<file path="src/rtl/pong_game.sv">
// Two-player pong: frame-rate game state (paddles, ball, scores, serve/point FSM)
// plus a registered pixel colour path driven by the external video timing.
module pong_game #(
  parameter int H_ACTIVE     = 480,
  parameter int V_ACTIVE     = 272,
  parameter int POS_W        = 9,
  parameter int PADDLE_W     = 6,
  parameter int PADDLE_H     = 64,
  parameter int PADDLE_SPD   = 4,
  parameter int BALL_SZ      = 6,
  parameter int MAX_SPD      = 4,
  parameter int HITS_PER_LVL = 4,
  parameter int SERVE_FRAMES = 60,
  parameter int POINT_FRAMES = 30,
  parameter int MAX_SCORE    = 9
) (
  input  logic             i_clk,
  input  logic             i_rst,
  input  logic [1:0]       i_up,
  input  logic [1:0]       i_down,
  input  logic             i_data_enable,
  input  logic [POS_W-1:0] i_col,
  input  logic [POS_W-1:0] i_row,
  output logic [7:0]       o_red,
  output logic [7:0]       o_green,
  output logic [7:0]       o_blue,
  output logic [3:0]       o_score1,
  output logic [3:0]       o_score2,
  output logic             o_game_over
);

  localparam int SW      = POS_W + 1;
  localparam int CNT_MAX = (SERVE_FRAMES > POINT_FRAMES) ? SERVE_FRAMES : POINT_FRAMES;
  localparam int CNT_W   = $clog2(CNT_MAX + 1);
  localparam int HIT_W   = $clog2(HITS_PER_LVL + 1);

  typedef logic signed [SW-1:0] spos_t;

  localparam spos_t ZERO       = spos_t'(0);
  localparam spos_t ONE        = spos_t'(1);
  localparam spos_t BALL_X0    = spos_t'((H_ACTIVE - BALL_SZ) / 2);
  localparam spos_t BALL_Y0    = spos_t'((V_ACTIVE - BALL_SZ) / 2);
  localparam spos_t PAD_Y0     = spos_t'((V_ACTIVE - PADDLE_H) / 2);
  localparam spos_t PAD_Y_MAX  = spos_t'(V_ACTIVE - PADDLE_H);
  localparam spos_t BALL_X_MAX = spos_t'(H_ACTIVE - BALL_SZ);
  localparam spos_t BALL_Y_MAX = spos_t'(V_ACTIVE - BALL_SZ);
  localparam spos_t HIT_X_L    = spos_t'(PADDLE_W);
  localparam spos_t HIT_X_R    = spos_t'(H_ACTIVE - PADDLE_W - BALL_SZ);
  localparam spos_t PAD_X_R    = spos_t'(H_ACTIVE - PADDLE_W);
  localparam spos_t PAD_STEP   = spos_t'(PADDLE_SPD);
  localparam spos_t PAD_H      = spos_t'(PADDLE_H);
  localparam spos_t BALL_S     = spos_t'(BALL_SZ);
  localparam spos_t SPD_MAX    = spos_t'(MAX_SPD);
  localparam logic [3:0] MAX_S = 4'(MAX_SCORE);

  typedef enum logic [1:0] {SERVE, PLAY, POINT, OVER} state_t;

  function automatic spos_t move_paddle(spos_t y, logic up, logic dn);
    spos_t n;
    n = y;
    if (dn && !up)      n = y + PAD_STEP;
    else if (up && !dn) n = y - PAD_STEP;
    if (n < ZERO)           n = ZERO;
    else if (n > PAD_Y_MAX) n = PAD_Y_MAX;
    return n;
  endfunction

  function automatic spos_t bump_speed(spos_t s);
    return (s >= SPD_MAX) ? SPD_MAX : s + ONE;
  endfunction

  state_t           state_q, state_d;
  logic [CNT_W-1:0] cnt_q, cnt_d;
  spos_t            bx_q, bx_d, by_q, by_d, vx_q, vx_d, vy_q, vy_d;
  spos_t            p1_q, p1_d, p2_q, p2_d, speed_q, speed_d;
  logic [HIT_W-1:0] hits_q, hits_d;
  logic             dir_q, dir_d;
  logic [3:0]       score1_q, score1_d, score2_q, score2_d;
  logic [7:0]       red_q, red_d, green_q, green_d, blue_q, blue_d;

  logic             frame_tick, ov1, ov2, lvl_up;
  logic [HIT_W-1:0] hits_inc;
  spos_t            nx, ny, spd_hit, col_s, row_s;

  assign frame_tick = i_data_enable && (i_col == POS_W'(H_ACTIVE - 1))
                      && (i_row == POS_W'(V_ACTIVE - 1));

  // Ball/paddle overlap is judged on pre-update positions
  assign ov1 = (by_q + BALL_S > p1_q) && (by_q < p1_q + PAD_H);
  assign ov2 = (by_q + BALL_S > p2_q) && (by_q < p2_q + PAD_H);

  always_comb begin
    state_d  = state_q;
    cnt_d    = cnt_q;
    bx_d     = bx_q;
    by_d     = by_q;
    vx_d     = vx_q;
    vy_d     = vy_q;
    p1_d     = p1_q;
    p2_d     = p2_q;
    speed_d  = speed_q;
    hits_d   = hits_q;
    dir_d    = dir_q;
    score1_d = score1_q;
    score2_d = score2_q;
    nx       = bx_q + vx_q;
    ny       = by_q + vy_q;
    hits_inc = hits_q + HIT_W'(1);
    lvl_up   = (hits_inc == HIT_W'(HITS_PER_LVL));
    spd_hit  = lvl_up ? bump_speed(speed_q) : speed_q;
    if (frame_tick) begin
      p1_d = move_paddle(p1_q, i_up[0], i_down[0]);
      p2_d = move_paddle(p2_q, i_up[1], i_down[1]);
      case (state_q)
        SERVE: begin
          bx_d = BALL_X0;
          by_d = BALL_Y0;
          if (cnt_q == CNT_W'(SERVE_FRAMES - 1)) begin
            state_d = PLAY;
            cnt_d   = '0;
            vx_d    = dir_q ? speed_q : -speed_q;
            vy_d    = ONE;
          end else begin
            cnt_d = cnt_q + CNT_W'(1);
          end
        end
        PLAY: begin
          if (ny <= ZERO) begin
            by_d = ZERO;
            vy_d = ONE;
          end else if (ny >= BALL_Y_MAX) begin
            by_d = BALL_Y_MAX;
            vy_d = -ONE;
          end else begin
            by_d = ny;
          end
          // Paddle returns take precedence over misses
          if (nx <= HIT_X_L && ov1) begin
            bx_d    = HIT_X_L;
            vx_d    = spd_hit;
            speed_d = spd_hit;
            hits_d  = lvl_up ? '0 : hits_inc;
          end else if (nx >= HIT_X_R && ov2) begin
            bx_d    = HIT_X_R;
            vx_d    = -spd_hit;
            speed_d = spd_hit;
            hits_d  = lvl_up ? '0 : hits_inc;
          end else if (nx < ZERO) begin
            bx_d     = nx;
            score2_d = score2_q + 4'd1;
            dir_d    = 1'b0;
            state_d  = POINT;
            cnt_d    = '0;
            speed_d  = ONE;
            hits_d   = '0;
          end else if (nx > BALL_X_MAX) begin
            bx_d     = nx;
            score1_d = score1_q + 4'd1;
            dir_d    = 1'b1;
            state_d  = POINT;
            cnt_d    = '0;
            speed_d  = ONE;
            hits_d   = '0;
          end else begin
            bx_d = nx;
          end
        end
        POINT: begin
          if (cnt_q == CNT_W'(POINT_FRAMES - 1)) begin
            cnt_d = '0;
            if (score1_q == MAX_S || score2_q == MAX_S) begin
              state_d = OVER;
            end else begin
              state_d = SERVE;
              bx_d    = BALL_X0;
              by_d    = BALL_Y0;
            end
          end else begin
            cnt_d = cnt_q + CNT_W'(1);
          end
        end
        OVER: begin
          if (|i_up) begin
            score1_d = '0;
            score2_d = '0;
            state_d  = SERVE;
            cnt_d    = '0;
            bx_d     = BALL_X0;
            by_d     = BALL_Y0;
          end
        end
        default: state_d = SERVE;
      endcase
    end
  end

  always_ff @(posedge i_clk) begin
    if (i_rst) begin
      state_q  <= SERVE;
      cnt_q    <= '0;
      bx_q     <= BALL_X0;
      by_q     <= BALL_Y0;
      vx_q     <= ONE;
      vy_q     <= ONE;
      p1_q     <= PAD_Y0;
      p2_q     <= PAD_Y0;
      speed_q  <= ONE;
      hits_q   <= '0;
      dir_q    <= 1'b1;
      score1_q <= '0;
      score2_q <= '0;
    end else begin
      state_q  <= state_d;
      cnt_q    <= cnt_d;
      bx_q     <= bx_d;
      by_q     <= by_d;
      vx_q     <= vx_d;
      vy_q     <= vy_d;
      p1_q     <= p1_d;
      p2_q     <= p2_d;
      speed_q  <= speed_d;
      hits_q   <= hits_d;
      dir_q    <= dir_d;
      score1_q <= score1_d;
      score2_q <= score2_d;
    end
  end

  // Pixel path: one register stage from col/row/enable to colour
  assign col_s = spos_t'({1'b0, i_col});
  assign row_s = spos_t'({1'b0, i_row});

  always_comb begin
    red_d   = '0;
    green_d = '0;
    blue_d  = '0;
    if (i_data_enable) begin
      if (col_s < HIT_X_L && row_s >= p1_q && row_s < p1_q + PAD_H) begin
        red_d   = 8'hFF;
        green_d = 8'hFF;
      end else if (col_s >= PAD_X_R && row_s >= p2_q && row_s < p2_q + PAD_H) begin
        red_d   = 8'hFF;
        green_d = 8'hFF;
        blue_d  = 8'hFF;
      end else if ((state_q == SERVE || state_q == PLAY)
                   && col_s >= bx_q && col_s < bx_q + BALL_S
                   && row_s >= by_q && row_s < by_q + BALL_S) begin
        green_d = 8'hFF;
        blue_d  = 8'hFF;
      end
    end
  end

  always_ff @(posedge i_clk) begin
    if (i_rst) begin
      red_q   <= '0;
      green_q <= '0;
      blue_q  <= '0;
    end else begin
      red_q   <= red_d;
      green_q <= green_d;
      blue_q  <= blue_d;
    end
  end

  assign o_red       = red_q;
  assign o_green     = green_q;
  assign o_blue      = blue_q;
  assign o_score1    = score1_q;
  assign o_score2    = score2_q;
  assign o_game_over = (state_q == OVER);

endmodule
</file>
<file path="config.mk">
export PLATFORM = ihp-sg13g2
export DESIGN_NAME = pong_game
export DESIGN_NICKNAME = d
export VERILOG_FILES = /design/src/rtl/pong_game.sv
export SDC_FILE = /design/constraint.sdc
export NUM_CORES = 1
export LEC_CHECK = 0
export ABC_CLOCK_PERIOD_IN_PS = 1900
export BUFFER_PORTS_ARGS = -buffer_cell sg13g2_buf_2
export CAP_MARGIN = 10
export CORE_ASPECT_RATIO = 0.7
export CORE_MARGIN = 20
export CORE_UTILIZATION = 40
export CTS_CLUSTER_SIZE = 4
export DETAILED_ROUTE_END_ITERATION = 6
export PLACE_DENSITY_LB_ADDON = 0.2
export SYNTH_ARGS = -nofsm -noshare
export SYNTH_HDL_FRONTEND = slang
export SYNTH_SLANG_ARGS = --single-unit
</file>
<file path="constraint.sdc">
create_clock -name i_clk -period 1.9 [get_ports i_clk]
set_input_delay 0.095 -clock i_clk [delete_from_list [all_inputs] [get_ports i_clk]]
set_output_delay 0.095 -clock i_clk [all_outputs]
set_load 0.02 [all_outputs]
</file>
<file path="ihp-sg13g2_excerpts/config.mk">
# From ihp-sg13g2/config.mk (excerpt)
# A value set with ?= is a default, which the design's own settings replace.
export DONT_USE_CELLS += \
sg13g2_lgcp_1 \
sg13g2_sighold \
sg13g2_slgcp_1 \
sg13g2_dfrbp_2
export MIN_ROUTING_LAYER    ?= Metal2
export MAX_ROUTING_LAYER    ?= Metal5
</file>
<file path="ihp-sg13g2_excerpts/tech.lef">
# From ihp-sg13g2/lef/sg13g2_tech.lef (excerpt)
LAYER Metal1
  TYPE ROUTING ;
  DIRECTION HORIZONTAL ;
  PITCH 0.42 ;
  WIDTH 0.16 ;
END Metal1
LAYER Metal2
  TYPE ROUTING ;
  DIRECTION VERTICAL ;
  PITCH 0.48 ;
  WIDTH 0.20 ;
END Metal2
LAYER Metal3
  TYPE ROUTING ;
  DIRECTION HORIZONTAL ;
  PITCH 0.42 ;
  WIDTH 0.20 ;
END Metal3
LAYER Metal4
  TYPE ROUTING ;
  DIRECTION VERTICAL ;
  PITCH 0.48 ;
  WIDTH 0.20 ;
END Metal4
LAYER Metal5
  TYPE ROUTING ;
  DIRECTION HORIZONTAL ;
  PITCH 0.42 ;
  WIDTH 0.20 ;
END Metal5
# From ihp-sg13g2/lef/sg13g2_stdcell.lef (excerpt)
SITE CoreSite
  CLASS CORE ;
  SIZE 0.48 BY 3.78 ;
END CoreSite
</file>
<file path="ihp-sg13g2_excerpts/setRC.tcl">
# From ihp-sg13g2/setRC.tcl (excerpt)
# kohm/um and pF/um, for estimates until the routed wires are extracted.
set_layer_rc -layer Metal2 -resistance 2.53519E-03 -capacitance 1.69121E-04
set_layer_rc -layer Metal3 -resistance 1.54329E-03 -capacitance 1.82832E-04
set_layer_rc -layer Metal4 -resistance 6.31424E-04 -capacitance 1.66454E-04
set_layer_rc -layer Metal5 -resistance 6.84051E-04 -capacitance 8.57431E-05
set_wire_rc -signal -resistance 2.07259E-03 -capacitance 1.73072E-04
set_wire_rc -clock -resistance 2.48603E-03 -capacitance 1.44812E-04
</file>
<file path="ihp-sg13g2_excerpts/cells.lib">
/* Parts of the Liberty data used for synthesis and timing (excerpt, values as in the source).
   Cells: for some kinds of gate, the type with the most instances after synthesis of the first run.
   It also covers part of the worst setup path after synthesis of the first run. Some of that path's
   arcs have their delay table, with only the index points near the path's slews and loads. Other
   cells, attributes and tables are omitted. */
/* ihp-sg13g2/lib/sg13g2_stdcell_typ_1p20V_25C.lib */
library (sg13g2_stdcell_typ_1p20V_25C) {
  delay_model : table_lookup;
  capacitive_load_unit (1,pf);
  leakage_power_unit : "1pW";
  time_unit : "1ns";
  voltage_unit : "1V";
  nom_temperature : 25;
  nom_voltage : 1.2;
  operating_conditions (sg13g2_stdcell_typ_1p20V_25C) {
    process : 1;
    temperature : 25;
    voltage : 1.2;
  }
  lu_table_template (TIMING_DELAY_7x7ds1) {
    variable_1 : input_net_transition;
    variable_2 : total_output_net_capacitance;
  }
  cell (sg13g2_a21oi_1) {
    area : 9.072;
    cell_leakage_power : 114.477;
    pin (Y) {
      direction : "output";
      function : "!((A1*A2)+B1)";
      max_capacitance : 0.3;
    }
    pin (A1) {
      direction : "input";
      capacitance : 0.00301392;
      rise_capacitance : 0.00298592;
      fall_capacitance : 0.00304192;
    }
    pin (A2) {
      direction : "input";
      capacitance : 0.00304949;
      rise_capacitance : 0.00309582;
      fall_capacitance : 0.00300316;
    }
    pin (B1) {
      direction : "input";
      capacitance : 0.00287829;
      rise_capacitance : 0.0029488;
      fall_capacitance : 0.00280779;
    }
  }
  cell (sg13g2_buf_1) {
    area : 7.2576;
    cell_leakage_power : 110.317;
    pin (X) {
      direction : "output";
      function : "A";
      max_capacitance : 0.3;
    }
    pin (A) {
      direction : "input";
      capacitance : 0.00226339;
      rise_capacitance : 0.00229273;
      fall_capacitance : 0.00223405;
    }
  }
  cell (sg13g2_buf_8) {
    area : 23.5872;
    pin (X) {
      direction : "output";
      function : "A";
      max_capacitance : 2.4;
      timing () {
        related_pin : "A";
        timing_sense : positive_unate;
        timing_type : combinational;
        cell_rise (TIMING_DELAY_7x7ds1) {
          index_1 ("0.0186, 0.0966, 0.174");
          index_2 ("0.001, 0.1872, 0.312");
          values ( \
            "0.0558704, 0.128711, 0.172578", \
            "0.0936785, 0.167695, 0.211413", \
            "0.118276, 0.194256, 0.23788" \
          );
        }
      }
    }
    pin (A) {
      direction : "input";
      capacitance : 0.00856578;
      rise_capacitance : 0.00870885;
      fall_capacitance : 0.00842272;
    }
  }
  cell (sg13g2_nand3_1) {
    area : 9.072;
    pin (Y) {
      direction : "output";
      function : "!(A*B*C)";
      max_capacitance : 0.3;
      timing () {
        related_pin : "B";
        timing_sense : negative_unate;
        timing_type : combinational;
        cell_rise (TIMING_DELAY_7x7ds1) {
          index_1 ("0.0966, 0.174");
          index_2 ("0.001, 0.0234, 0.039");
          values ( \
            "0.057047, 0.136423, 0.18092", \
            "0.0721303, 0.171405, 0.220565" \
          );
        }
      }
    }
    pin (A) {
      direction : "input";
      capacitance : 0.00287977;
      rise_capacitance : 0.00291574;
      fall_capacitance : 0.0028438;
    }
    pin (B) {
      direction : "input";
      capacitance : 0.00300949;
      rise_capacitance : 0.00311491;
      fall_capacitance : 0.00290407;
    }
    pin (C) {
      direction : "input";
      capacitance : 0.00297917;
      rise_capacitance : 0.00310025;
      fall_capacitance : 0.00285809;
    }
  }
  cell (sg13g2_nor2_1) {
    area : 7.2576;
    cell_leakage_power : 82.9235;
    pin (Y) {
      direction : "output";
      function : "!(A+B)";
      max_capacitance : 0.3;
    }
    pin (A) {
      direction : "input";
      capacitance : 0.00304068;
      rise_capacitance : 0.00301218;
      fall_capacitance : 0.00306918;
    }
    pin (B) {
      direction : "input";
      capacitance : 0.00291906;
      rise_capacitance : 0.00299277;
      fall_capacitance : 0.00284534;
    }
  }
  cell (sg13g2_nor4_1) {
    area : 10.8864;
    pin (Y) {
      direction : "output";
      function : "!(A+B+C+D)";
      max_capacitance : 0.3;
      timing () {
        related_pin : "A";
        timing_sense : negative_unate;
        timing_type : combinational;
        cell_rise (TIMING_DELAY_7x7ds1) {
          index_1 ("0.0966, 0.174");
          index_2 ("0.001, 0.0234, 0.039");
          values ( \
            "0.141161, 0.408673, 0.592505", \
            "0.158012, 0.427982, 0.612178" \
          );
        }
      }
    }
    pin (A) {
      direction : "input";
      capacitance : 0.00298675;
      rise_capacitance : 0.0029524;
      fall_capacitance : 0.00302109;
    }
    pin (B) {
      direction : "input";
      capacitance : 0.003003;
      rise_capacitance : 0.00299387;
      fall_capacitance : 0.00301212;
    }
    pin (C) {
      direction : "input";
      capacitance : 0.00297233;
      rise_capacitance : 0.00298617;
      fall_capacitance : 0.00295848;
    }
    pin (D) {
      direction : "input";
      capacitance : 0.00283259;
      rise_capacitance : 0.00292446;
      fall_capacitance : 0.00274073;
    }
  }
  cell (sg13g2_o21ai_1) {
    area : 9.072;
    cell_leakage_power : 126.64;
    pin (Y) {
      direction : "output";
      function : "!((A1+A2)*B1)";
      max_capacitance : 0.3;
    }
    pin (A1) {
      direction : "input";
      capacitance : 0.00337155;
      rise_capacitance : 0.00346418;
      fall_capacitance : 0.00327892;
    }
    pin (A2) {
      direction : "input";
      capacitance : 0.0033406;
      rise_capacitance : 0.00352754;
      fall_capacitance : 0.00315366;
    }
    pin (B1) {
      direction : "input";
      capacitance : 0.00320963;
      rise_capacitance : 0.00329962;
      fall_capacitance : 0.00311964;
    }
  }
  cell (sg13g2_or4_1) {
    area : 14.5152;
    pin (X) {
      direction : "output";
      function : "(A+B+C+D)";
      max_capacitance : 0.3;
      timing () {
        related_pin : "C";
        timing_sense : positive_unate;
        timing_type : combinational;
        cell_fall (TIMING_DELAY_7x7ds1) {
          index_1 ("0.0186, 0.0966");
          index_2 ("0.001, 0.0234");
          values ( \
            "0.166238, 0.252877", \
            "0.191865, 0.279143" \
          );
        }
      }
    }
    pin (A) {
      direction : "input";
      capacitance : 0.00258785;
      rise_capacitance : 0.00260102;
      fall_capacitance : 0.00257468;
    }
    pin (B) {
      direction : "input";
      capacitance : 0.00249715;
      rise_capacitance : 0.00253225;
      fall_capacitance : 0.00246206;
    }
    pin (C) {
      direction : "input";
      capacitance : 0.00246439;
      rise_capacitance : 0.00251537;
      fall_capacitance : 0.00241342;
    }
    pin (D) {
      direction : "input";
      capacitance : 0.00238229;
      rise_capacitance : 0.00248657;
      fall_capacitance : 0.00227801;
    }
  }
}
</file>
=== Word level (Yosys, flattened, before mapping) ===
Index checks and enable logic that the tools add are counted.

* Bits in registers: 114
* Bits of input ports: 25
* Output and inout bits: 33

* $add $sub $neg: 17
* Magnitude comparators: 25
* Eq/ne operators: 22
* Mux-type cells: 76
* Bitwise operators: 3
* Reductions and logical operators: 41

{| class="wikitable"
|+ Operator list
! kind !! count
|-
| $mux 10 || 33
|-
| $pmux 10 s4 || 2
|-
| $lt 10x10->1 || 6
|-
| $mux 6 || 7
|-
| $add 10x4->10 const B || 4
|-
| $ge 10x10->1 || 4
|-
| $mux 8 || 5
|-
| $pmux 10 s2 || 2
|-
| $mux 4 || 8
|-
| $lt 10x1->1 const B || 3
|-
| $pmux 6 s4 || 1
|-
| $add 10x10->10 || 2
|-
| $add 10x8->10 const B || 2
|-
| $ge 10x10->1 const B || 2
|-
| $gt 10x10->1 || 2
|-
| $gt 10x9->1 const B || 2
|-
| $neg 10->10 || 2
|-
| $sub 10x4->10 const B || 2
|-
| $eq 9x9->1 const B || 2
|-
| $logic_and 1x1->1 || 18
|-
| $mux 2 || 8
|-
| $ne 2x2->1 const B || 8
|-
| $pmux 4 s2 || 2
|-
| $mux 3 || 5
|-
| other kinds (33) || 52
|}

=== Depth between registers and ports, before layout ===
Gate-level depths: netlist of the first run.

* Depth in word-level cells: 9
* Gate-level depth with buffers: 16

=== Least setup slack after synthesis of the first run ===
Ideal clock, no wire load.

* Kind: flip-flop to flip-flop
* From: register bx_q[5]
* To: register cnt_q[5]
* Data arrival time: 1.922 ns
* Path slack: -0.160 ns
* Cell stages (with the launch flop): 14
* Path buffers: 2
* Cells stage by stage: dfrbpq_1 buf_8 xnor2_1 nor4_1 nand3_1 nand3_1 mux2_1 or2_1 o21ai_1 and2_1 buf_8 a21oi_2 or4_1 a221oi_1

* Word-level cells in the longest chain between the ends: 6
* Elaborated cells between the ends (all ways): 15
* Classes of those cells: 1 x add/sub; 4 x order compare; 3 x eq/ne; 4 x mux; 3 x reduce/logical

{| class="wikitable"
|+ Ends and longest elaborated chain
! what !! line !! source
|-
| from (decl) || 74 || <nowiki>spos_t bx_q, bx_d, by_q, by_d, vx_q, vx_d, vy_q, vy_d;</nowiki>
|-
| from (signal assigned) || 201 || <nowiki>bx_q <= BALL_X0;</nowiki>
|-
| from (signal assigned) || 215 || <nowiki>bx_q <= bx_d;</nowiki>
|-
| $add 10x10->10 (*) || 106 || <nowiki>nx = bx_q + vx_q;</nowiki>
|-
| $lt 10x1->1 || 148 || <nowiki>end else if (nx < ZERO) begin</nowiki>
|-
| $mux 6 || 148 ||
|-
| $mux 6 || 143 || <nowiki>end else if (nx >= HIT_X_R && ov2) begin</nowiki>
|-
| $mux 6 || 138 || <nowiki>if (nx <= HIT_X_L && ov1) begin</nowiki>
|-
| $pmux 6 s4 || 114 || <nowiki>case (state_q)</nowiki>
|-
| to (signal assigned) || 214 || <nowiki>cnt_q <= cnt_d;</nowiki>
|-
| to (decl) || 73 || <nowiki>logic [CNT_W-1:0] cnt_q, cnt_d;</nowiki>
|}

Every way passes the cells marked *; elsewhere a longest branch is shown, timed or not. The select of a mux whose other input is x is not followed.
A chain may end at the register's enable or synchronous reset.

=== Worst setup path in the final report of the first run ===
* From: register vx_q[1]
* To: register vx_q[9]

* Word-level cells in the longest chain between the ends: 5
* Elaborated cells between the ends (all ways): 9
* Classes of those cells: 1 x add/sub; 2 x order compare; 1 x eq/ne; 2 x mux; 3 x reduce/logical

{| class="wikitable"
|+ Ends and longest elaborated chain
! what !! line !! source
|-
| from (decl) || 74 ||
|-
| from (signal assigned) || 217 || <nowiki>vx_q <= vx_d;</nowiki>
|-
| $add 10x10->10 (*) || 106 ||
|-
| $le 10x4->1 or $ge 10x10->1 (tied branches) || 138, 143 ||
|-
| $logic_and 1x1->1, on equally long branches || 138, 143 ||
|-
| $ne 3x3->1 (no line) or $mux 10 (tied branches) || n/a ||
|-
| $reduce_and 4->1 (no line) or $pmux 10 s2 (tied branches) || n/a ||
|}

Every way passes the cells marked *; elsewhere a longest branch is shown, timed or not.

=== The excerpt's cells in the synthesized netlist of the first run ===
{| class="wikitable"
|+ Instances and area
! cell !! count !! area (µm²)
|-
| o21ai_1 || 151 || 1369.9
|-
| nor2_1 || 138 || 1001.5
|-
| a21oi_1 || 128 || 1161.2
|-
| buf_1 || 115 || 834.6
|-
| nand3_1 || 44 || 399.2
|-
| nor4_1 || 17 || 185.1
|-
| or4_1 || 8 || 116.1
|-
| buf_8 || 6 || 141.5
|-
| types not in the excerpt (27) || 655 || 9492.0
|-
| total || 1262 || 14701.1
|}

=== Slew, load and delay along the worst setup path after synthesis of the first run ===
Ideal clock, no wire load.

* Kind: flip-flop to flip-flop
* Launch clock arrival: 0.0000 ns

{| class="wikitable"
|+ Arc by arc
! cell !! arc !! transitions !! input transition (ns) !! fanout !! load (pF) !! arc delay (ns)
|-
| dfrbpq_1 || CLK -> Q || rise -> fall || 0.0000 || 1 || 0.0084 || 0.1635
|-
| buf_8 || A -> X || fall -> fall || 0.0358 || 8 || 0.0276 || 0.0806
|-
| xnor2_1 || B -> Y || fall -> fall || 0.0264 || 5 || 0.0170 || 0.1406
|-
| nor4_1 || A -> Y || fall -> rise || 0.1191 || 1 || 0.0031 || 0.1712
|-
| nand3_1 || C -> Y || rise -> fall || 0.1180 || 4 || 0.0114 || 0.1542
|-
| nand3_1 || B -> Y || fall -> rise || 0.1390 || 2 || 0.0108 || 0.1046
|-
| mux2_1 || S -> X || rise -> fall || 0.0813 || 2 || 0.0056 || 0.1788
|-
| or2_1 || A -> X || fall -> fall || 0.0429 || 2 || 0.0062 || 0.1168
|-
| o21ai_1 || A1 -> Y || fall -> rise || 0.0378 || 3 || 0.0142 || 0.1666
|-
| and2_1 || A -> X || rise -> rise || 0.1769 || 1 || 0.0087 || 0.1445
|-
| buf_8 || A -> X || rise -> rise || 0.0530 || 6 || 0.0266 || 0.0827
|-
| a21oi_2 || A1 -> Y || rise -> fall || 0.0283 || 8 || 0.0240 || 0.0894
|-
| or4_1 || C -> X || fall -> fall || 0.0897 || 1 || 0.0030 || 0.1972
|-
| a221oi_1 || A2 -> Y || fall -> rise || 0.0421 || 1 || 0.0014 || 0.1314
|}

* Data arrival time: 1.9221 ns
* Data required time: 1.7617 ns
* Path slack: -0.1604 ns

==> results of run 1 <==
==> cells by family (layout without fill, tap and decap cells) <==
| logic type | after synthesis | in the layout | share of synthesized area |
|---|---|---|---|
| and+or+nand+nor | 554 | 554 | 0.335 |
| AOI/OAI and AO/OA | 375 | 375 | 0.258 |
| buffers and inverters | 210 | 533 | 0.108 |
| DFF | 75 | 75 | 0.250 |
| xor gates and xnor gates | 38 | 38 | 0.0375 |
| muxes | 9 | 9 | 0.0111 |
| other | 1 | 75 | 0.000494 |
==> final cells by class <==
cell class                      count  area, um^2
Clock buffer                       17         749
Clock inverter                      5        27.2
Fill cell                        2101       16300
Inverter                           66         363
Multi-Input combinational cell    976        9750
Sequential cell                    75        3700
Tie cell                           75         544
Timing Repair Buffer              445        4050
==> how the worst min path moves through the flow <==
stage,slack [ns],cells past startpoint,from,endpoint
finish,0.18,4,i_rst,vx_q[9]
detailed placement,0.29,1,hits_q[2],hits_q[2]
CTS,0.17,6,i_row[8],o_blue[6]
global route,0.19,5,i_down[0],p1_q[2]
floorplan,0.20,2,i_data_enable,o_green[6]
global placement,0.29,1,hits_q[2],hits_q[2]
==> through the flow <==
step                      instances   util
after floorplan                1336      -
after global placement         1562  0.481
after detailed placement       1562  0.481
after CTS                      1627  0.521
after global routing           1659  0.541
final                          1659  0.541
==> cell usage in the layout (no fill, tap or decap), types with 9 or more instances in the layout <==
cell,count
a21o_1,23
a21oi_1,107
a21oi_2,24
a221oi_1,45
a22oi_1,25
and2_1,28
and3_1,20
buf_1,296
buf_16,18
buf_2,108
buf_4,9
buf_8,30
dfrbpq_1,61
dfrbpq_2,14
inv_1,69
mux2_1,9
nand2_1,108
nand2b_1,33
nand3_1,44
nand4_1,24
nor2_1,126
nor2_2,14
nor2b_1,25
nor3_1,38
nor4_1,10
nor4_2,10
o21ai_1,151
or2_1,17
or3_1,14
tiehi,75
xnor2_1,27
xor2_1,11
==> metal layers <==
layer / vias to the layer above / routed length (um) / track usage
Metal4: 21 / 1580 / 0.000737
Metal3: 344 / 22100 / 0.196
Metal1: 5149 / - / -
Metal5: - / 273 / 0.00184
Metal2: 4537 / 17800 / 0.200
==> repair_timing <==
item | 4_1_cts | 5_1_grt
gates cloned | 0 | 0
setup buffers | 50 | 37
hold buffers | 1 | 0
resized for setup | 73 | 69
hold endpoints to repair | 2 | 0
endpoints found under the setup margin | 58 | 61
pin swaps | 82 | 81
==> report_power, final <==
part | total [W] | switching, W | internal [W]
clock network | 0.00184 | 0.000572 | 0.00127
logic | 0.000191 | 0.000126 | 0.0000651
registers | 0.00209 | 0.00000293 | 0.00209
total | 0.00412 | 0.000701 | 0.00342
==> registers in the layout, summed over array words and instances, names as in the netlist <==
| register | cells |
|---|---|
| bx_q | 10 |
| by_q | 9 |
| cnt_q | 6 |
| dir_q | 1 |
| hits_q | 3 |
| o_blue | 1 |
| o_green | 1 |
| o_red | 1 |
| o_score1 | 4 |
| o_score2 | 4 |
| p1_q | 6 |
| p2_q | 6 |
| speed_q | 10 |
| state_q | 2 |
| vx_q | 10 |
| vy_q | 1 |
==> worst register-to-register path: cells and delay by family, from the launching register on <==
family	cells	stage delay, ns
flops	1	0.19
buf+inv	4	0.44
simple gates	3	0.32
compound gates	7	1.00
mux	1	0.16
==> results.md, run 1 <==
* Status: finished with violations
* Failing checks: fanout limit, setup timing
* Max Buffers Root-to-Sink at 2
* Synth Instances at 1,262
* Post-Syn Area at 14,700 um^2
* Delay of the slowest critical-path stage at 0.21 ns
* Tcrit/Tclk final at 1.18
* Arr. time, crit path at 2.40 ns
* CP Capture Point: vx_q[9]
* Fmax achieved at 447 MHz
* Leakage at 1120 nW
* GR Overflow Total at 0
* WP buf/inv at 4
* P&R area growth vs syn at 30.5%
* CTS H-Tree Depth at 4
* Number of max-cap violations at 0
* Clock Skew at 0.00943 ns
* Worst Path Required at 2.06 ns
* R2r worst-path depth at 15
* Max-fanout violation count at 1
* Gpl congestion at 0.613
* Non-Filler Cell Area, Final at 19,200 um^2
* Antenna Violating Nets Remaining at 0
* CP cell instances: nor2_2 > o21ai_1 > a221oi_1 > buf_2 > mux2_1 > or3_1 > a221oi_1 > o21ai_1 > buf_2 > buf_8 > buf_8 > and2_1 > a221oi_1 > o21ai_1 > a21oi_1
* Reg-to-Reg Start: vx_q[1]
* Placed Area at 17,100 um^2
* Least-Margin Pin Slew at 0.372 ns
* Final worst slack at -0.336 ns
* Vias at 10.1k
* Die area at 53,900 um^2
* Final setup fails at 53
* Total Power at 0.00412 W
* Layout cell share with drive strength beyond 1 at 0.152
* Synth top cells by count: o21ai_1, nor2_1, a21oi_1
* Ranking of synthesized cells by area: dfrbpq_1, o21ai_1, a21oi_1, nor2_1, buf_1
* Nets at 1,681
* IO Count at 58
* Post-Route WL at 41.8 mm
* Placement Rows at 41
* Post-synth top area share at 0.250
* CTS buffer count at 17
* Post-route setup TNS at -11.82 ns
* Final hold violations at 0
* Largest net degree at the start of global routing at 17
* CP startpoint: vx_q[1]
* Seq/Total Area, Yosys at 0.250
* IO buf count at 57
* Avg Synthesized Cell Area at 11.6 um^2
* Slew Limit Fails at 0
* N_diodes at 0
* N_taps at 0
* Register bit count reported by yosys at 75
* Top-count cell post-synth: o21ai_1
* CTS clk-pin slew, worst paths at 0.03 ns
* Max_slew headroom at 0.852
* CP Launch Type: flip-flop
* Tmin final at 2.24 ns
* Routed len/inst at 25.2 um
* Clk root buf: buf_8
* Fin Hold WS at 0.175 ns
* GRT Total Usage at 0.0998
* Dpl hpwl at 33.1 mm
* CP max FO at 8
* R2r setup slk at -0.34 ns
* RSZ-0062 raised after global routing: yes
* Drt first pass iters at 4
* VDD IR max at 0.00568 V
* Yosys cell types at 35
* Place WS at -0.397 ns
* First-pass GRT wire length at 63.5 mm
* Vias/cell at 6.06
* Number of global-route vias before repair at 10.0k
* Synth warnings at 1
* Worst r2r dst: vx_q[9]
* Crit path depth at 15
* Die Wd at 269 um
* CP endpoint kind: flip-flop
* Initial drt markers at 667
* Slowest cell on the critical path: a221oi_1
* CTS sink count at 75
* Hold Path Class: primary input to flip-flop
* Core area at 35,500 um^2
* Yosys top cell by area: dfrbpq_1
* Top delay family on crit path: compound AO/OA/AOI/OAI gates
* Residual DRC at 0
* Pwr Density at 215 nW/um^2
* Prevailing post-synth register cell: dfrbpq_1
* CTS tree: done
* Initial antenna violation count at 0
* Starting Density at 0.414
* Clock latency on the worst-skew pair at 0.30 ns
* Critical path class: flip-flop to flip-flop
* Chip height at 200 um
Note: power is estimated with default switching activity, not from simulation.
==> inputs of run 2 (changes only) <==
--- a/config.mk
+++ b/config.mk
@@ -14,6 +14,7 @@
 export CTS_CLUSTER_SIZE = 4
 export DETAILED_ROUTE_END_ITERATION = 6
 export PLACE_DENSITY_LB_ADDON = 0.2
+export SKIP_LAST_GASP = 1
 export SYNTH_ARGS = -nofsm -noshare
 export SYNTH_HDL_FRONTEND = slang
 export SYNTH_SLANG_ARGS = --single-unit
==> results.md, run 2 (synthesis gave the netlist of run 1 again) <==
* Status: finished with violations
* Failing checks: fanout limit, setup timing
* CP Launch Type: flip-flop
* Seq pwr share at 0.507 (about the same)
* Post-Place Cells at 1,562 (unchanged)
* Clock Skew at 0.0135 ns (+0.00402 ns)
* Fmax achieved at 451 MHz (+0.88%)
* Reg-to-Reg Start: vx_q[1]
* Die area at 53,900 um^2 (unchanged)
* Arr. time, crit path at 2.38 ns (-0.02 ns)
* CP startpoint: vx_q[1]
* N_diodes at 0 (unchanged)
* CTS clk-pin slew, worst paths at 0.03 ns (about the same)
* Pwr Density at 216 nW/um^2 (+0.57%)
* Starting Density at 0.414 (unchanged)
* Vias/cell at 6.07 (+0.11%)
* CTS buffer count at 17 (unchanged)
* Logic pwr share at 0.046 (about the same)
* Final hold violations at 0 (unchanged)
* Initial drt markers at 592 (-11%)
* NetSw at 0.000703 W (+0.29%)
* Drt first pass iters at 4 (unchanged)
* P&R area growth vs syn at 29.8%
* Layout cell share with drive strength beyond 1 at 0.149 (-0.00241)
* Clk root buf: buf_8
* Hold Path Class: primary input to flip-flop
* Number of max-cap violations at 0 (unchanged)
* Post-Route WL at 41.6 mm (-0.43%)
* R2r worst-path depth at 15 (unchanged)
* Worst Path Required at 2.06 ns (about the same)
* Final worst slack at -0.316 ns (+0.0194 ns)
* Post-Layout Cell Count at 1,659 (unchanged)
* Residual DRC at 0 (unchanged)
* Top sig layer: Metal5
* CTS H-Tree Depth at 4 (unchanged)
* Slew Limit Fails at 0 (unchanged)
* Metal4 wire length at 1.54 mm (-2.5%)
* Max-fanout violation count at 1 (unchanged)
* Largest regs: bx_q (10), speed_q (10), vx_q (10)
* Metal3 wire len at 22.1 mm (about the same)
* Routed len/inst at 25.1 um (-0.43%)
* IO Count at 58 (unchanged)
* IO buf count at 57 (unchanged)
* Commonest non-fill, non-tap cell in the layout: buf_1
* CP endpoint kind: flip-flop
* CTS tree: done
* Clock power frac at 0.447 (about the same)
* Worst r2r dst: vx_q[9]
* Place WS at -0.397 ns (unchanged)
* Least-Margin Pin Slew at 0.367 ns (-0.00573 ns)
* Max_slew headroom at 0.854 (+0.00229)
* Post-route setup TNS at -11.14 ns (+0.682 ns)
* Core area at 35,500 um^2 (unchanged)
* Final setup fails at 51 (-3.8%)
* CP Capture Point: vx_q[9]
* Clock latency on the worst-skew pair at 0.30 ns (about the same)
* First-pass GRT wire length at 63.5 mm (about the same)
* Die Wd at 269 um (unchanged)
* Dpl hpwl at 33.1 mm (unchanged)
* R2r setup slk at -0.32 ns (+0.02 ns)
* Max Buffers Root-to-Sink at 2 (unchanged)
* GR Overflow Total at 0 (unchanged)
* Most frequent cells in the layout: buf_1, o21ai_1, nor2_1, buf_2, a21oi_1
* Total Power at 0.00412 W (about the same)
* Initial antenna violation count at 0 (unchanged)
* Leakage at 1120 nW (about the same)
* Placement Rows at 41 (unchanged)
* RSZ-0062 raised after global routing: yes
* Tcrit/Tclk final at 1.17 (-0.0102)
* Nets at 1,681 (unchanged)
* WL Metal2 at 17.6 mm (-1.1%)
* Internal power at 0.00342 W (about the same)
* Antenna Violating Nets Remaining at 0 (unchanged)
* Vias at 10.1k (+0.11%)
* Largest net degree at the start of global routing at 17 (unchanged)
* Fin Hold WS at 0.181 ns (+0.00620 ns)
* CTS sink count at 75 (unchanged)
* Sw frac at 0.170 (+0.000407)
* Number of global-route vias before repair at 10.0k (-0.030%)
* GRT Total Usage at 0.0997 (about the same)
* Gpl congestion at 0.613 (unchanged)
* CP max FO at 8 (unchanged)
* Chip height at 200 um (unchanged)
* Tmin final at 2.22 ns (-0.0194 ns)
* VDD IR max at 0.00568 V (about the same)
* N_taps at 0 (unchanged)
* Critical path class: flip-flop to flip-flop
## run 2: cell types whose count changed in the layout (fill, tap and decap cells not counted), moves of 2 or more
cell     change
buf_8        -3
nor2_2       -2
nor2_1       +2
a21oi_2      -2
buf_2        +4
a21oi_1      +2
## run 2: repair_timing
item,in CTS,in global routing
hold endpoints to repair,2,0
gates resized for setup,71,62
setup buffers,50,37
gates cloned,0,0
pin swaps,81,80
hold buffers,1,0
endpoints found under the setup margin,58,61
## run 2: how the worst min path moves through the flow
stage          slack [ns]          start         end  depth (start not counted)
5_1_grt              0.19      i_down[0]     p1_q[2]                          5
6_report             0.18          i_rst     vx_q[9]                          4
4_1_cts              0.17       i_row[8]   o_blue[6]                          6
2_1_floorplan        0.20  i_data_enable  o_green[6]                          2
3_5_place_dp         0.29      hits_q[2]   hits_q[2]                          1
3_3_place_gp         0.29      hits_q[2]   hits_q[2]                          1
## run 2: power by group through the flow
stage / clock (W) / sequential [W] / combinational, W
floorplan: 0 / 0.00211 / 0.000121
global placement: 0 / 0.00211 / 0.000178
detailed placement: 0 / 0.00211 / 0.000180
CTS: 0.00187 / 0.00209 / 0.000184
global route: 0.00194 / 0.00209 / 0.000212
finish: 0.00184 / 0.00209 / 0.000190
## run 2: critical path, stage by stage, from the launching register on
cell,delay [ns]
dfrbpq_2,0.19
nor2_2,0.09
o21ai_1,0.12
a221oi_1,0.20
buf_2,0.13
mux2_1,0.16
or3_1,0.16
a221oi_1,0.15
o21ai_1,0.15
buf_2,0.13
buf_8,0.09
buf_8,0.08
and2_1,0.07
a221oi_1,0.15
o21ai_1,0.10
a21oi_1,0.10
## run 2: cell type report
class                   count  area [um^2]
inverters                  66          363
fillers                  2118        16400
flip-flops and latches     75         3700
clock inverters             5         27.2
multi-input cells         976         9730
clock buffers              17          749
tie cells                  75          544
repair buffers            445         3970
## run 2: layer usage
layer,vias up,GRT usage
Metal1,5147,-
Metal3,351,0.196
Metal2,4539,0.200
Metal5,-,0.00184
Metal4,25,0.000737
## run 2: per-stage QoR
step | utilization | instance area, um^2
5_1_grt | 0.538 | 19100
6_report | 0.538 | 19100
3_3_place_gp | 0.481 | 17100
4_1_cts | 0.521 | 18500
2_1_floorplan | - | 15300
3_5_place_dp | 0.481 | 17100
==> inputs of run 3 (changes only) <==
--- a/config.mk
+++ b/config.mk
@@ -13,7 +13,7 @@
 export CORE_UTILIZATION = 40
 export CTS_CLUSTER_SIZE = 4
 export DETAILED_ROUTE_END_ITERATION = 6
-export PLACE_DENSITY_LB_ADDON = 0.2
+export PLACE_DENSITY = 0.64
 export SKIP_LAST_GASP = 1
 export SYNTH_ARGS = -nofsm -noshare
 export SYNTH_HDL_FRONTEND = slang
==> results.md, run 3 (synthesis gave the netlist of run 1 again) <==
* Routed len/inst at 25.4 um (+1.1%)
* Layout cell share with drive strength beyond 1 at 0.126 (-0.0237)
* CP Launch Type: flip-flop
* Clock Skew at 0.0113 ns (-0.00216 ns)
* Initial drt markers at 596 (+0.68%)
* Arr. time, crit path at 2.66 ns (+0.28 ns)
* Leakage at 1130 nW (+0.67%)
* GR Overflow Total at 0 (unchanged)
* P&R area growth vs syn at 27.8%
* Most frequent CP cell: o21ai_1
* Max_slew headroom at 0.860 (+0.00613)
* IO buf count at 57 (unchanged)
* Chip height at 200 um (unchanged)
* Die Wd at 269 um (unchanged)
* Number of max-cap violations at 0 (unchanged)
* Placement Rows at 41 (unchanged)
* Max-fanout violation count at 1 (unchanged)
* Largest regs: bx_q (10), speed_q (10), vx_q (10)
* Top delay family on crit path: compound AO/OA/AOI/OAI gates
* CP cell instances: a22oi_1 > o21ai_1 > buf_1 > a221oi_1 > mux2_1 > or3_1 > a221oi_1 > o21ai_1 > buf_1 > buf_2 > buf_2 > and2_2 > buf_4 > nor4_2 > buf_8 > o21ai_1 > o21ai_1
* CP endpoint kind: flip-flop
* Starting Density at 0.414 (unchanged)
* CP max FO at 5 (-3)
* First-pass GRT wire length at 63.7 mm (+0.29%)
* Residual DRC at 0 (unchanged)
* WP buf/inv at 6 (+2)
* CTS buffer count at 17 (unchanged)
* Critical path class: flip-flop to flip-flop
* Drt first pass iters at 5 (+1)
* Final core occ at 0.530 (-0.00828)
* CTS tree: done
* Antenna Violating Nets Remaining at 0 (unchanged)
* Initial antenna violation count at 0 (unchanged)
* Tmin final at 2.49 ns (+0.270 ns)
* Pwr Density at 220 nW/um^2 (+1.7%)
* Core area at 35,500 um^2 (unchanged)
* CTS clk-pin slew, worst paths at 0.03 ns (about the same)
* Fmax achieved at 402 MHz (-11%)
* Slowest cell on the critical path: a221oi_1
* CTS H-Tree Depth at 4 (unchanged)
* Worst Path Required at 2.07 ns (about the same)
* Vias/cell at 6.20 (+2.3%)
* Vias at 10.2k (+1.4%)
* Commonest non-fill, non-tap cell in the layout: buf_1
* Clock latency on the worst-skew pair at 0.30 ns (about the same)
* Most frequent cells in the layout: buf_1, o21ai_1, nor2_1, a21oi_1, nand2_1
* Clk root buf: buf_8
* Failing checks: fanout limit, setup timing
* Tcrit/Tclk final at 1.31 (+0.142)
* Final setup fails at 57 (+12%)
* Delay of the slowest critical-path stage at 0.25 ns (+0.05 ns)
* VDD IR max at 0.00452 V (-21%)
* Dpl hpwl at 32.9 mm (-0.53%)
* Die area at 53,900 um^2 (unchanged)
* Gpl congestion at 0.585 (-4.5%)
* N_taps at 0 (unchanged)
* Number of global-route vias before repair at 10.0k (+0.37%)
* Hold Path Class: primary input to flip-flop
* Least-Margin Pin Slew at 0.351 ns (-0.0154 ns)
* Final hold violations at 0 (unchanged)
* GRT Total Usage at 0.100 (+0.000410)
* RSZ-0062 raised after global routing: yes
* CTS sink count at 75 (unchanged)
* Largest net degree at the start of global routing at 17 (unchanged)
* Max Buffers Root-to-Sink at 2 (unchanged)
* Final worst slack at -0.587 ns (-0.270 ns)
* Post-Layout Cell Count at 1,645 (-0.84%)
* Nets at 1,667 (-0.83%)
* Slew Limit Fails at 0 (unchanged)
* Post-Route WL at 41.7 mm (+0.29%)
* N_diodes at 0 (unchanged)
* Status: finished with violations
* Post-Place Cells at 1,572 (+0.64%)
* IO Count at 58 (unchanged)
==> run 3: area by class of cell <==
type | instances | area (um^2)
inverters | 66 | 359
fillers | 2161 | 16700
clock buffers | 17 | 749
flip-flops and latches | 75 | 3690
repair buffers | 431 | 3780
clock inverters | 5 | 27.2
multi-input cells | 976 | 9640
tie cells | 75 | 544
==> run 3: timing repair <==
action                                  CTS  global route
resized for setup                        51            49
hold endpoints to repair                  5             0
hold buffers                              2             0
setup buffers                            35            21
endpoints found under the setup margin   60            61
pin swaps                                33            46
==> run 3: stage by stage <==
step | cell area [um^2] | setup slack [ns] | total power [W] | hold WS [ns] | setup TNS [ns]
2_1_floorplan | 15300 | -0.0661 | 0.00223 | 0.199 | -0.779
3_3_place_gp | 17100 | -0.593 | 0.00228 | 0.292 | -18.40
3_5_place_dp | 17100 | -0.635 | 0.00229 | 0.301 | -19.68
4_1_cts | 18400 | -0.388 | 0.00415 | 0.141 | -13.00
5_1_grt | 18800 | -0.629 | 0.00425 | 0.170 | -27.52
6_report | 18800 | -0.587 | 0.00413 | 0.169 | -23.88
==> run 3: where the power goes <==
| group | internal, W | switching, W |
|---|---|---|
| Combinational | 0.0000668 | 0.000126 |
| Clock | 0.00127 | 0.000578 |
| Sequential | 0.00209 | 0.00000264 |
| Total | 0.00342 | 0.000707 |
==> run 3: path summary, 6_finish.rpt <==
kind / from / to / slack [ns] / cells after the start
max: vx_q[2] / speed_q[6] / -0.59 / 17
max reg2reg: vx_q[2] / speed_q[6] / -0.59 / 17
min: i_up[0] / p1_q[2] / 0.17 / 5
min reg2reg: hits_q[2] / hits_q[2] / 0.30 / 1
==> run 3: worst register-to-register path, stage by stage, from the launching register on <==
cell and delay, ns:
dfrbpq_1 0.20, a22oi_1 0.09, o21ai_1 0.12, buf_1 0.10, a221oi_1 0.23, mux2_1 0.23, or3_1 0.18, a221oi_1 0.25
o21ai_1 0.15, buf_1 0.11, buf_2 0.09, buf_2 0.08, and2_2 0.11, buf_4 0.09, nor4_2 0.12, buf_8 0.13
o21ai_1 0.05, o21ai_1 0.04
==> run 3: routing by layer <==
| metal | wire, um | up-vias | share of wire | global-route usage |
|---|---|---|---|---|
| Metal1 | - | 5121 | - | - |
| Metal2 | 17900 | 4701 | 0.43 | 0.203 |
| Metal3 | 22100 | 359 | 0.53 | 0.196 |
| Metal4 | 1610 | 21 | 0.038 | 0.00139 |
| Metal5 | 165 | - | 0.0040 | 0.000127 |
